`src/rtl/siso_shift_ctrl_pkg.sv`:
```
// Shared definitions for the SISO shift-register transaction controller:
// FSM state type, default geometry and the transaction counter width.
package siso_ctrl_pkg;

    localparam int DEF_WIDTH = 8;
    localparam int DEF_DEPTH = 4;

    typedef enum logic [1:0] {
        IDLE  = 2'd0,
        SHIFT = 2'd1,
        DRAIN = 2'd2,
        DONE  = 2'd3
    } siso_ctrl_state_t;

    // The counter must reach WIDTH+DEPTH without wrapping.
    function automatic int cnt_width(input int width, input int depth);
        return $clog2(width + depth + 1);
    endfunction

endpackage

```
`src/rtl/siso_shift_ctrl_if.sv`:
```
// Bundles the parallel handshakes and the serial link to the external SISO
// register. The err signal exists only when SISO_CTRL_CHECK_EN is defined.
//
// Handshake rule (both parallel channels): a word moves on a rising edge where
// valid && ready are both high; a producer holding valid keeps its data
// stable, and ready never depends combinationally on valid.
interface siso_shift_ctrl_if
    import siso_ctrl_pkg::*;
    #(parameter int WIDTH = DEF_WIDTH);

    logic             in_valid;
    logic             in_ready;
    logic [WIDTH-1:0] in_data;
    logic             si;
    logic             shift_en;
    logic             q;
    logic             out_valid;
    logic             out_ready;
    logic [WIDTH-1:0] out_data;
`ifdef SISO_CTRL_CHECK_EN
    logic             err;
`endif

    // Controller side.
    modport master (
        input  in_valid, in_data, q, out_ready,
`ifdef SISO_CTRL_CHECK_EN
        output err,
`endif
        output in_ready, si, shift_en, out_valid, out_data
    );

    // Environment side: word source, word sink and the SISO register.
    modport slave (
        output in_valid, in_data, q, out_ready,
`ifdef SISO_CTRL_CHECK_EN
        input  err,
`endif
        input  in_ready, si, shift_en, out_valid, out_data
    );

endinterface

```
`src/rtl/siso_shift_ctrl.sv`:
```
// Transaction controller for a DEPTH-stage serial-in/serial-out register.
// Accepts a parallel word, shifts it out MSB-first on si with shift_en high,
// keeps shifting zeros for DEPTH more edges to drain the register, and
// reassembles the returning q bits into out_data.
// Optional loopback self-check: define SISO_CTRL_CHECK_EN to get the err
// output, which flags a returned word that differs from the one sent.
module siso_shift_ctrl
    import siso_ctrl_pkg::*;
    #(
        parameter int WIDTH = DEF_WIDTH,
        parameter int DEPTH = DEF_DEPTH
    )
    (
        input  logic                clk,
        input  logic                rst,
        siso_shift_ctrl_if.master   bus,
        output siso_ctrl_state_t    dbg_state_o
    );

    localparam int CW = cnt_width(WIDTH, DEPTH);

    // cnt holds the number of enabled edges already taken in this
    // transaction, so before enabled edge k it reads k-1.
    localparam logic [CW-1:0] LAST_SHIFT = CW'(WIDTH - 1);
    localparam logic [CW-1:0] LAST_EDGE  = CW'(WIDTH + DEPTH - 1);
    // Edges 1..DEPTH only flush stale register contents; capture starts at
    // edge DEPTH+1, when the first sent bit arrives on q.
    localparam logic [CW-1:0] FIRST_CAP  = CW'(DEPTH);

    siso_ctrl_state_t state_q, state_d;
    logic [CW-1:0]    cnt_q, cnt_d;
    logic [WIDTH-1:0] tx_q, tx_d;
    logic [WIDTH-1:0] rx_q, rx_d;
    logic             capture;
`ifdef SISO_CTRL_CHECK_EN
    logic [WIDTH-1:0] exp_q, exp_d;
    logic             err_q, err_d;
`endif

    // State register.
    always_ff @(posedge clk) begin
        if (rst) begin
            state_q <= IDLE;
        end else begin
            state_q <= state_d;
        end
    end

    // Counter, transmit/receive shift registers and the optional checker.
    always_ff @(posedge clk) begin
        if (rst) begin
            cnt_q <= '0;
            tx_q  <= '0;
            rx_q  <= '0;
`ifdef SISO_CTRL_CHECK_EN
            exp_q <= '0;
            err_q <= 1'b0;
`endif
        end else begin
            cnt_q <= cnt_d;
            tx_q  <= tx_d;
            rx_q  <= rx_d;
`ifdef SISO_CTRL_CHECK_EN
            exp_q <= exp_d;
            err_q <= err_d;
`endif
        end
    end

    // Next-state and datapath decode.
    always_comb begin
        state_d = state_q;
        cnt_d   = cnt_q;
        tx_d    = tx_q;
        rx_d    = rx_q;
`ifdef SISO_CTRL_CHECK_EN
        exp_d   = exp_q;
        err_d   = err_q;
`endif
        capture = (state_q == SHIFT || state_q == DRAIN) && (cnt_q >= FIRST_CAP);

        // Capture may already begin in SHIFT when DEPTH < WIDTH.
        if (capture) begin
            rx_d = WIDTH'({rx_q, bus.q});
        end

        case (state_q)
            IDLE: begin
                if (bus.in_valid) begin
                    tx_d    = bus.in_data;
                    cnt_d   = '0;
                    state_d = SHIFT;
`ifdef SISO_CTRL_CHECK_EN
                    exp_d   = bus.in_data;
`endif
                end
            end
            SHIFT: begin
                tx_d  = tx_q << 1;
                cnt_d = cnt_q + CW'(1);
                if (cnt_q == LAST_SHIFT) begin
                    state_d = DRAIN;
                end
            end
            DRAIN: begin
                cnt_d = cnt_q + CW'(1);
                if (cnt_q == LAST_EDGE) begin
                    state_d = DONE;
`ifdef SISO_CTRL_CHECK_EN
                    // Compare the final captured word, not the stale rx_q.
                    err_d   = (rx_d != exp_q);
`endif
                end
            end
            DONE: begin
                if (bus.out_ready) begin
                    state_d = IDLE;
`ifdef SISO_CTRL_CHECK_EN
                    err_d   = 1'b0;
`endif
                end
            end
            default: begin
                state_d = IDLE;
            end
        endcase
    end

    // Outputs decoded from registered state only.
    always_comb begin
        bus.in_ready  = (state_q == IDLE);
        bus.shift_en  = (state_q == SHIFT) || (state_q == DRAIN);
        bus.si        = (state_q == SHIFT) ? tx_q[WIDTH-1] : 1'b0;
        bus.out_valid = (state_q == DONE);
        bus.out_data  = (state_q == DONE) ? rx_q : '0;
`ifdef SISO_CTRL_CHECK_EN
        bus.err       = err_q;
`endif
    end

    assign dbg_state_o = state_q;

endmodule

```
`src/flat_wrapper.sv`:
```
// flat-port wrapper written by rule: the top's interface ports become plain ports
module siso_shift_ctrl_flat import siso_ctrl_pkg::*;
#(
        parameter int WIDTH = DEF_WIDTH,
        parameter int DEPTH = DEF_DEPTH
    )
  (clk, rst, dbg_state_o, bus_in_valid, bus_in_data, bus_q, bus_out_ready, bus_in_ready, bus_si, bus_shift_en, bus_out_valid, bus_out_data);
  siso_shift_ctrl_if #(.WIDTH(WIDTH)) bus_i ();
  input  logic clk;
  input  logic rst;
  output siso_ctrl_state_t dbg_state_o;
  input wire logic [$bits(bus_i.in_valid)-1:0] bus_in_valid;
  input wire logic [$bits(bus_i.in_data)-1:0] bus_in_data;
  input wire logic [$bits(bus_i.q)-1:0] bus_q;
  input wire logic [$bits(bus_i.out_ready)-1:0] bus_out_ready;
  output wire logic [$bits(bus_i.in_ready)-1:0] bus_in_ready;
  output wire logic [$bits(bus_i.si)-1:0] bus_si;
  output wire logic [$bits(bus_i.shift_en)-1:0] bus_shift_en;
  output wire logic [$bits(bus_i.out_valid)-1:0] bus_out_valid;
  output wire logic [$bits(bus_i.out_data)-1:0] bus_out_data;
  assign bus_i.in_valid = bus_in_valid;
  assign bus_i.in_data = bus_in_data;
  assign bus_i.q = bus_q;
  assign bus_i.out_ready = bus_out_ready;
  assign bus_in_ready = bus_i.in_ready;
  assign bus_si = bus_i.si;
  assign bus_shift_en = bus_i.shift_en;
  assign bus_out_valid = bus_i.out_valid;
  assign bus_out_data = bus_i.out_data;
  siso_shift_ctrl #(.WIDTH(WIDTH), .DEPTH(DEPTH)) u_core (.clk(clk), .rst(rst), .bus(bus_i), .dbg_state_o(dbg_state_o));
endmodule
```
`config.mk`:
```
export PLATFORM = asap7
export DESIGN_NAME = siso_shift_ctrl_flat
export DESIGN_NICKNAME = d
export VERILOG_FILES = /design/src/rtl/siso_shift_ctrl_pkg.sv /design/src/rtl/siso_shift_ctrl_if.sv /design/src/rtl/siso_shift_ctrl.sv /design/src/flat_wrapper.sv
export SDC_FILE = /design/constraint.sdc
export NUM_CORES = 1
export LEC_CHECK = 0
export BUFFER_PORTS_ARGS = -buffer_cell BUFx4_ASAP7_75t_R
export CORE_MARGIN = 1
export CORE_UTILIZATION = 55
export CORNER = BC
export DETAILED_ROUTE_END_ITERATION = 7
export PLACE_DENSITY = 0.88
export SYNTH_ARGS = -nofsm -noshare
export SYNTH_HDL_FRONTEND = slang
export SYNTH_SLANG_ARGS = --single-unit
export TNS_END_PERCENT = 5
```
`constraint.sdc`:
```
# times in ps, capacitances in fF
create_clock -name clk -period 227 [get_ports clk]
set_input_delay 34.05 -clock clk [delete_from_list [all_inputs] [get_ports clk]]
set_output_delay 34.05 -clock clk [all_outputs]
set_load 0.5 [all_outputs]
```
==> flow_metrics.env, run 1 <==
export IMPL_outcome="complete, no violations"
export IMPL_max_cap_violations=0
export IMPL_ff2ff_setup_slack_ps=49
export IMPL_final_common_cell="BUFx4"
export IMPL_syn_area_per_cell_um2=0.123
export IMPL_crit_chain="OR2x2, INVx2, AND2x2, BUFx4"
export IMPL_tightestPinTransition_ps=87.5
export IMPL_cts_tree="built"
export IMPL_cts_buffer_depth=2
export IMPL_ys_ff_latch=22
export IMPL_drive_above_1_share_pct=37.6
export IMPL_die_width_um=7.53
export IMPL_required_ps=193
export IMPL_row_count=20
export IMPL_crit_end="bus_out_data[1]"
export IMPL_ys_warn_count=1
export IMPL_nets=171
export IMPL_finalSetupViolations=0
export IMPL_fillers=163
export IMPL_slew_violations=0
export IMPL_multi_input_area_um2=8.62
export IMPL_wl_m2_um=110
export IMPL_synth_cell_types=25
export IMPL_syn_cell_area_um2=16.8
export IMPL_grt_max_degree=18
export IMPL_dr_max_layer_used="M5"
export IMPL_antennaDiodeCount=0
export IMPL_max_slew_margin_pct=72.6
export IMPL_wl_m3_um=134
export IMPL_clk_latency_ps=36
export IMPL_ant_nets=0
export IMPL_place_congestion=0.478
export IMPL_place_hpwl_um=209
export IMPL_p_leak_uw=0.0125
export IMPL_cts_buffers_inserted=3
export IMPL_tns_ps=0
export IMPL_critical_path_arrival_ps=188
export IMPL_ios=27
export IMPL_cts_sinks=22
export IMPL_rsz0062_at_grt="no"
export IMPL_initial_core_util_pct=57.0
export IMPL_fmax_mhz=4500
export IMPL_r2r_end="u_core.tx_q[0]"
export IMPL_r2r_start="u_core.dbg_state_o[1]"
export IMPL_period_share_pct=97.9
export IMPL_worstSetupStartpoint="u_core.dbg_state_o[1]"
export IMPL_grt_util_all_layers_pct=6.30
export IMPL_wl_per_cell_um=1.41
export IMPL_cp_max_fo=15
export IMPL_critical_path_slowest_cell="DFFHQNx2"
export IMPL_critical_path_cell_count=4
export IMPL_routed_wl_um=277
export IMPL_end_kind="output port"
export IMPL_worstHoldPathType="in -> reg"
export IMPL_area_growth_pct=19.7
export IMPL_dr_pass1_iters=2
export IMPL_vias=1195
export IMPL_power_uw=284
export IMPL_die_y_um=7.53
export IMPL_h_tree_depth=1
export IMPL_synth_area_top_cells="DFFHQNx1 38%, OA211x2 10%, NAND2x1 8.9%, AND3x1 5.2%, AO21x1 5.2%"
export IMPL_regArea_um2=6.43
export IMPL_rr_worst_depth=4
export IMPL_drc=0
export IMPL_yosysTopAreaCellShare_pct=38.2
export IMPL_mostFrequentLayoutCells="26 x BUFx4, 21 x DFFHQNx1, 17 x NAND2x1"
export IMPL_grt_pass1_wl_um=485
export IMPL_ys_seq_area_share_pct=38.2
export IMPL_overflow=0
export IMPL_max_stage_delay_ps=68
export IMPL_crit_path_start_kind="flop"
export IMPL_die_area_um2=56.6
export IMPL_hold_buffers=0
export IMPL_synth_nets=150
export IMPL_hold_violations=0
export IMPL_dr_wl_m4_um=20
export IMPL_crit_family="flip-flops"
export IMPL_cp_num_buf_inv=2
export IMPL_coreArea_um2=29.5
export IMPL_first_iter_violations=26
export IMPL_root_buffer="BUFx2"
export IMPL_first_global_vias=1164
export IMPL_io_buffers=26
export IMPL_vias_per_cell=6.07
export IMPL_layoutNonFillerInstCount=197
export IMPL_power_density_nw_per_um2=14100
export IMPL_synth_cells=137
export IMPL_numPlacedInstances=193
export IMPL_skew_ps=3.34
export IMPL_yosys_area_top_type="DFFHQNx1"
export IMPL_criticalPathCategory="reg -> out"
export IMPL_finalCriticalPeriod_ps=222
export IMPL_path_clk_slew_ps=29
export IMPL_max_vdd_ir_drop_v=0.0101
-- metrics by stage --
stage / setup WS [ps] / hold slack, ps / area (µm²) / utilization [%]
CTS: 5.80 / 9.95 / 20.1 / 68.3
global placement: 37.0 / 50.0 / 19.8 / 67.1
detailed placement: 34.8 / 50.4 / 19.8 / 67.1
global route: 0.144 / 9.33 / 20.1 / 68.3
floorplan: 72.1 / 41.6 / 16.8 / -
finish: 4.69 / 10.1 / 20.1 / 68.3
-- worst min-delay path by stage --
| stage | startpoint | end | slack, ps | cells after the start |
|---|---|---|---|---|
| final | rst | u_core.dbg_state_o[1] | 10 | 2 |
| after global routing | rst | u_core.cnt_q[3] | 9 | 2 |
| after CTS | rst | u_core.cnt_q[0] | 10 | 2 |
| after detailed placement | rst | u_core.dbg_state_o[1] | 50 | 2 |
| after global placement | rst | u_core.cnt_q[3] | 50 | 2 |
| after floorplan | bus_in_valid | u_core.cnt_q[1] | 42 | 2 |
-- where the power goes --
| part | internal [µW] | total, µW | leakage, µW | switching (µW) |
|---|---|---|---|---|
| registers | 154 | 161 | 0.00363 | 7.03 |
| logic | 27.3 | 49.0 | 0.00862 | 21.6 |
| clock network | 28.6 | 73.9 | 0.000217 | 45.3 |
-- cells in the mapped netlist (all sizes together) --
| cell type | count |
|---|---|
| INV | 19 |
| OAI22 | 1 |
| OR3 | 3 |
| OA21 | 2 |
| NAND2 | 17 |
| AND4 | 1 |
| AND2 | 6 |
| AO32 | 1 |
| XNOR2 | 2 |
| BUF | 10 |
| NOR2 | 7 |
| AO21 | 10 |
| DFFHQN | 22 |
| AND3 | 10 |
| OAI21 | 3 |
| OA211 | 15 |
| NOR3 | 1 |
| AOI21 | 5 |
| OR5 | 1 |
| OR2 | 1 |
-- routing by layer --
metal	vias up	GRT usage (%)
M1	492	-
M2	624	14.6
M3	61	12.2
M4	18	1.80
M5	0	2.35
M6	0	0
M7	-	0
-- flip-flops by register name, indices dropped and copies added, names as in the netlist --
name                cells
u_core.rx_q             8
u_core.tx_q             8
u_core.dbg_state_o      2
u_core.cnt_q            4
-- cells by family (layout without fill, tap and decap cells) --
kind of cell           Yosys count  after routing  share of synthesized area [%]
AND/OR/NAND/NOR                 47             47                           25.3
flip-flops                      22             22                           38.2
XOR/XNOR                         2              2                           2.08
AO/OA/AOI/OAI                   37             37                           24.0
buffers and inverters           29             49                           10.5
-- layout make-up --
type                    count  share of cell area [%]
inverters                  19                    4.50
multi-input cells          86                    42.9
well taps                  40                    5.80
repair buffers             26                    13.2
flip-flops and latches     22                    32.0
clock buffers               4                    1.67
-- timing repair --
item / CTS / global route
endpoints found under the setup margin: 5 / 0
resized for setup: 1 / 0
hold endpoints to repair: 0 / 0
setup buffers: 0 / 0
No activity file was read; power rests on OpenSTA's default activity.
==> run 2: changes to the inputs <==
==> constraint.sdc (replaced) <==
# times in ps, capacitances in fF
create_clock -name clk -period 227 [get_ports clk]
set_input_delay 34.05 -clock clk [delete_from_list [all_inputs] [get_ports clk]]
set_output_delay 34.05 -clock clk [all_outputs]
set_load 10 [all_outputs]
==> run 2 against run 1 <==
Register-to-register slack about the same. Hold slack got worse by 0.89 ps. Sequential power about the same. Final cell count increased by 1.0%. Wire length increased by 4.7%. Clock-buffer cell count unchanged. Utilization increased by 0.64 points. Maximum frequency about the same. Worst setup slack improved by 0.081 ps. Combinational power increased by 16%. Clock skew decreased by 0.16 ps. Critical endpoint unchanged.
==> flow_metrics.env, run 2 (synthesized netlist as in run 1, its figures left out) <==
export IMPL_outcome="complete, no violations"
export IMPL_fillers=153
export IMPL_grt_util_all_layers_pct=6.52
export IMPL_routed_wl_um=290
export IMPL_row_count=20
export IMPL_ios=27
export IMPL_skew_ps=3.18
export IMPL_crit_path_start_kind="flop"
export IMPL_max_slew_margin_pct=72.7
export IMPL_coreArea_um2=29.5
export IMPL_fmax_mhz=4500
export IMPL_p_int_uw=210
export IMPL_required_ps=193
export IMPL_cts_sinks=22
export IMPL_grt_max_degree=18
export IMPL_ant_nets=0
export IMPL_postCtsSetupBuffers=0
export IMPL_end_kind="output port"
export IMPL_initial_core_util_pct=57.0
export IMPL_final_core_util_pct=68.9
export IMPL_p_sw_uw=83.1
export IMPL_hold_buffers=0
export IMPL_io_buffers=26
export IMPL_crit_chain="OR2x2, INVx2, AND2x2, BUFx4"
export IMPL_overflow=0
export IMPL_tns_ps=0
export IMPL_wl_per_cell_um=1.46
export IMPL_slew_violations=0
export IMPL_first_iter_violations=14
export IMPL_p_comb_share_pct=19.5
export IMPL_mostFrequentLayoutCells="26 x BUFx4, 20 x DFFHQNx1, 17 x NAND2x1"
export IMPL_p_leak_uw=0.0128
export IMPL_cp_max_fo=7
export IMPL_area_growth_pct=20.8
export IMPL_drive_above_1_share_pct=39.0
export IMPL_rsz0062_at_grt="no"
export IMPL_first_global_vias=1161
export IMPL_grt_pass1_wl_um=490
export IMPL_critical_path_arrival_ps=188
export IMPL_finalCriticalPeriod_ps=222
export IMPL_criticalPathCategory="reg -> out"
export IMPL_cts_tree="built"
export IMPL_drc=0
export IMPL_hold_violations=0
export IMPL_root_buffer="BUFx2"
export IMPL_vias=1203
export IMPL_nets=173
export IMPL_period_share_pct=97.9
export IMPL_cts_buffers_inserted=3
export IMPL_ff2ff_setup_slack_ps=48
export IMPL_place_congestion=0.477
export IMPL_place_hpwl_um=222
export IMPL_post_route_cell_area_um2=20.3
export IMPL_vias_per_cell=6.05
export IMPL_final_common_cell="BUFx4"
export IMPL_die_y_um=7.53
export IMPL_finalWorstSetupSlack_ps=4.77
export IMPL_reg_top3="u_core.rx_q: 8 flops, u_core.tx_q: 8 flops, u_core.cnt_q: 4 flops"
export IMPL_path_clk_slew_ps=28
export IMPL_die_area_um2=56.6
export IMPL_max_cap_violations=0
export IMPL_critical_path_slowest_cell="DFFHQNx2"
export IMPL_placed_area_um2=19.9
export IMPL_swShare_pct=28.4
export IMPL_clk_latency_ps=36
export IMPL_clkPwrFrac_pct=25.7
export IMPL_worstHoldPathType="in -> reg"
export IMPL_dr_pass1_iters=2
export IMPL_power_density_nw_per_um2=14400
export IMPL_place_ws_ps=42.2
export IMPL_finalSetupViolations=0
export IMPL_die_width_um=7.53
export IMPL_max_stage_delay_ps=60
export IMPL_seq_power_share_pct=54.9
export IMPL_cts_buffer_depth=2
export IMPL_h_tree_depth=1
export IMPL_tightestPinTransition_ps=87.4
export IMPL_max_vdd_ir_drop_v=0.00805
export IMPL_antennaDiodeCount=0
[run 2: path summary, 6_finish.rpt]
path	cells after the start	startpoint	end
setup / recovery	4	u_core.dbg_state_o[0]	bus_out_data[1]
hold / removal	2	rst	u_core.cnt_q[0]
setup reg to reg	5	u_core.dbg_state_o[1]	u_core.rx_q[2]
hold reg to reg	2	u_core.rx_q[1]	u_core.rx_q[1]
[run 2: stage by stage]
stage / hold WS [ps] / cells / power, µW
5_1_grt: 8.24 / 199 / 299
2_1_floorplan: 41.6 / 137 / 212
6_report: 9.18 / 199 / 293
4_1_cts: 9.45 / 199 / 293
3_5_place_dp: 50.5 / 195 / 223
3_3_place_gp: 50.1 / 195 / 222
[run 2: metal layers]
metal	wire [µm]	up-vias	GRT usage (%)
M1	-	496	-
M4	19	18	1.94
M6	0	0	0
M5	14	0	3.08
M2	115	633	14.9
M7	0	-	0
M3	140	56	12.2
[run 2: final cells by class]
type                       instances  area (µm²)  share of cell area [%]
timing repair buffer              28        2.83                    13.9
tap                               40        1.17                    5.75
inverter                          19       0.904                    4.45
multi-input combinational         86        8.62                    42.5
sequential                        22        6.44                    31.8
clock buffer                       4       0.335                    1.65
[run 2: what timing repair did]
| item | 4_1_cts | 5_1_grt |
|---|---|---|
| setup endpoints to repair | 0 | 5 |
| endpoints found under the hold margin | 0 | 0 |
| resized for setup | 0 | 2 |
[run 2: power by group through the flow]
stage                     Sequential [µW]  Combinational [µW]  Clock (µW)
after global placement                166                56.3           0
after detailed placement              166                57.0           0
after global routing                  161                59.2        78.6
final                                 161                57.0        75.1
after CTS                             161                57.2        75.4
after floorplan                       163                48.8           0
[run 2: worst max-delay path: cells and delay by family (launching register included)]
| family | cells | cell delay, ps |
|---|---|---|
| buf+inv | 2 | 40 |
| simple gates | 2 | 51 |
| flops | 1 | 60 |
==> run 3: changes to the inputs <==
==> constraint.sdc (replaced) <==
# times in ps, capacitances in fF
create_clock -name clk -period 227 [get_ports clk]
set_input_delay 34.05 -clock clk [delete_from_list [all_inputs] [get_ports clk]]
set_output_delay 34.05 -clock clk [all_outputs]
set_load 1 [all_outputs]
==> run 3 against run 2 <==
Sequential power barely moved. Final cell count fell by 1.0%. Via count about the same. Critical path depth stayed put. Sequential share of layout area increased by 0.23 points. Clock-buffer cell count unchanged. Critical endpoint unchanged.
==> flow_metrics.env, run 3 (synthesized netlist as in run 1, its figures left out) <==
export IMPL_outcome="complete, no violations"
export IMPL_min_delay_path_depth=2
export IMPL_post_cts_resized=1
export IMPL_cts_buffers_inserted=3
export IMPL_nets=171
export IMPL_initial_core_util_pct=57.0
export IMPL_crit_path_start_kind="flop"
export IMPL_rr_worst_depth=4
export IMPL_r2r_start="u_core.dbg_state_o[1]"
export IMPL_hold_path_startpoint="rst"
export IMPL_drive_above_1_share_pct=37.6
export IMPL_mostFrequentLayoutCells="26 x BUFx4, 21 x DFFHQNx1, 17 x NAND2x1"
export IMPL_fmax_mhz=4520
export IMPL_grt_pass1_wl_um=461
export IMPL_tns_ps=0
export IMPL_crit_family="flip-flops"
export IMPL_wl_per_cell_um=1.41
export IMPL_required_ps=193
export IMPL_hold_buffers=0
export IMPL_place_hpwl_um=212
export IMPL_h_tree_depth=1
export IMPL_critical_path_cell_count=4
export IMPL_root_buffer="BUFx2"
export IMPL_ff2ff_setup_slack_ps=50
export IMPL_slew_violations=0
export IMPL_grt_max_degree=18
export IMPL_cp_max_fo=15
export IMPL_tightestPinTransition_ps=87.2
export IMPL_skew_ps=2.83
export IMPL_final_common_cell="BUFx4"
export IMPL_dr_wl_m4_um=20
export IMPL_max_stage_delay_ps=68
export IMPL_die_y_um=7.53
export IMPL_hold_violations=0
export IMPL_area_growth_pct=19.7
export IMPL_critical_path_slowest_cell="DFFHQNx2"
export IMPL_row_count=20
export IMPL_max_slew_margin_pct=72.7
export IMPL_crit_chain="OR2x2, INVx2, AND2x2, BUFx4"
export IMPL_vias=1204
export IMPL_first_iter_violations=19
export IMPL_ios=27
export IMPL_cts_buffer_depth=2
export IMPL_finalSetupViolations=0
export IMPL_rsz0062_at_grt="no"
export IMPL_max_vdd_ir_drop_v=0.0104
export IMPL_die_area_um2=56.6
export IMPL_vias_per_cell=6.11
export IMPL_worstHoldPathType="in -> reg"
export IMPL_p_leak_uw=0.0125
export IMPL_numPlacedInstances=193
export IMPL_layoutNonFillerInstCount=197
export IMPL_wl_m3_um=131
export IMPL_die_width_um=7.53
export IMPL_io_buffers=26
export IMPL_r2r_end="u_core.tx_q[0]"
export IMPL_overflow=0
export IMPL_routed_wl_um=277
export IMPL_grt_util_all_layers_pct=6.17
export IMPL_first_global_vias=1128
export IMPL_cts_sinks=22
export IMPL_power_density_nw_per_um2=14100
export IMPL_reg_top3="u_core.rx_q: 8 flops, u_core.tx_q: 8 flops, u_core.cnt_q: 4 flops"
export IMPL_drc=0
export IMPL_final_core_util_pct=68.3
export IMPL_ant_nets=0
export IMPL_path_clk_slew_ps=28
export IMPL_coreArea_um2=29.5
export IMPL_criticalPathCategory="reg -> out"
export IMPL_cts_tree="built"
export IMPL_end_kind="output port"
export IMPL_critical_path_arrival_ps=187
export IMPL_dr_pass1_iters=2
export IMPL_antennaDiodeCount=0
export IMPL_clk_latency_ps=36
export IMPL_postCtsSetupBuffers=0
export IMPL_holdPathEnd="u_core.cnt_q[0]"
export IMPL_period_share_pct=97.5
export IMPL_finalCriticalPeriod_ps=221
export IMPL_wl_m2_um=108
export IMPL_max_cap_violations=0
export IMPL_place_congestion=0.480
export IMPL_power_uw=284
export IMPL_cp_num_buf_inv=2
run 3: changes by cell type in the layout (fill, tap and decap cells not counted), sizes merged:
cell and change:
BUF -2
run 3: final cells by class:
class	count	area, µm²
clock buffer	4	0.335
fill	158	9.35
inverter	19	0.904
multi-input combinational	86	8.62
sequential	22	6.43
tap	40	1.17
timing repair buffer	26	2.65
run 3: report_power, final:
group,total [µW],switching (µW),internal (µW)
Combinational,49.6,22.3,27.3
Sequential,160,6.90,154
Clock,74.4,45.7,28.6
Total,284,74.9,210
run 3: how the worst max path moves through the flow:
stage | endpoint | start
5_1_grt | bus_out_data[1] | u_core.dbg_state_o[1]
6_report | bus_out_data[1] | u_core.dbg_state_o[1]
2_1_floorplan | u_core.tx_q[4] | u_core.dbg_state_o[1]
4_1_cts | bus_out_data[1] | u_core.dbg_state_o[1]
3_3_place_gp | bus_out_data[1] | u_core.dbg_state_o[1]
3_5_place_dp | bus_out_data[1] | u_core.dbg_state_o[1]
run 3: through the flow:
stage	instance area [µm²]	hold slack [ps]	setup WS, ps
detailed placement	19.8	50.3	33.9
global placement	19.8	50.1	36.4
CTS	20.1	9.15	4.67
finish	20.1	9.38	5.65
global route	20.1	9.17	0.354
floorplan	16.8	41.6	71.2
run 3: worst register-to-register path, delay by kind of cell, from the launching register on:
family | cells | stage delay, ps
AO/OA/AOI/OAI | 2 | 77
flip-flops | 1 | 68
AND/OR/NAND/NOR | 1 | 15
buffers and inverters | 1 | 13
run 3: layer usage:
layer	part of all wire [%]	up-vias	global-route usage, %
M1	-	491	-
M2	39	626	13.5
M3	47	67	11.6
M4	7.2	20	2.16
M5	6.1	0	3.16
M6	0	0	0
M7	0	-	0
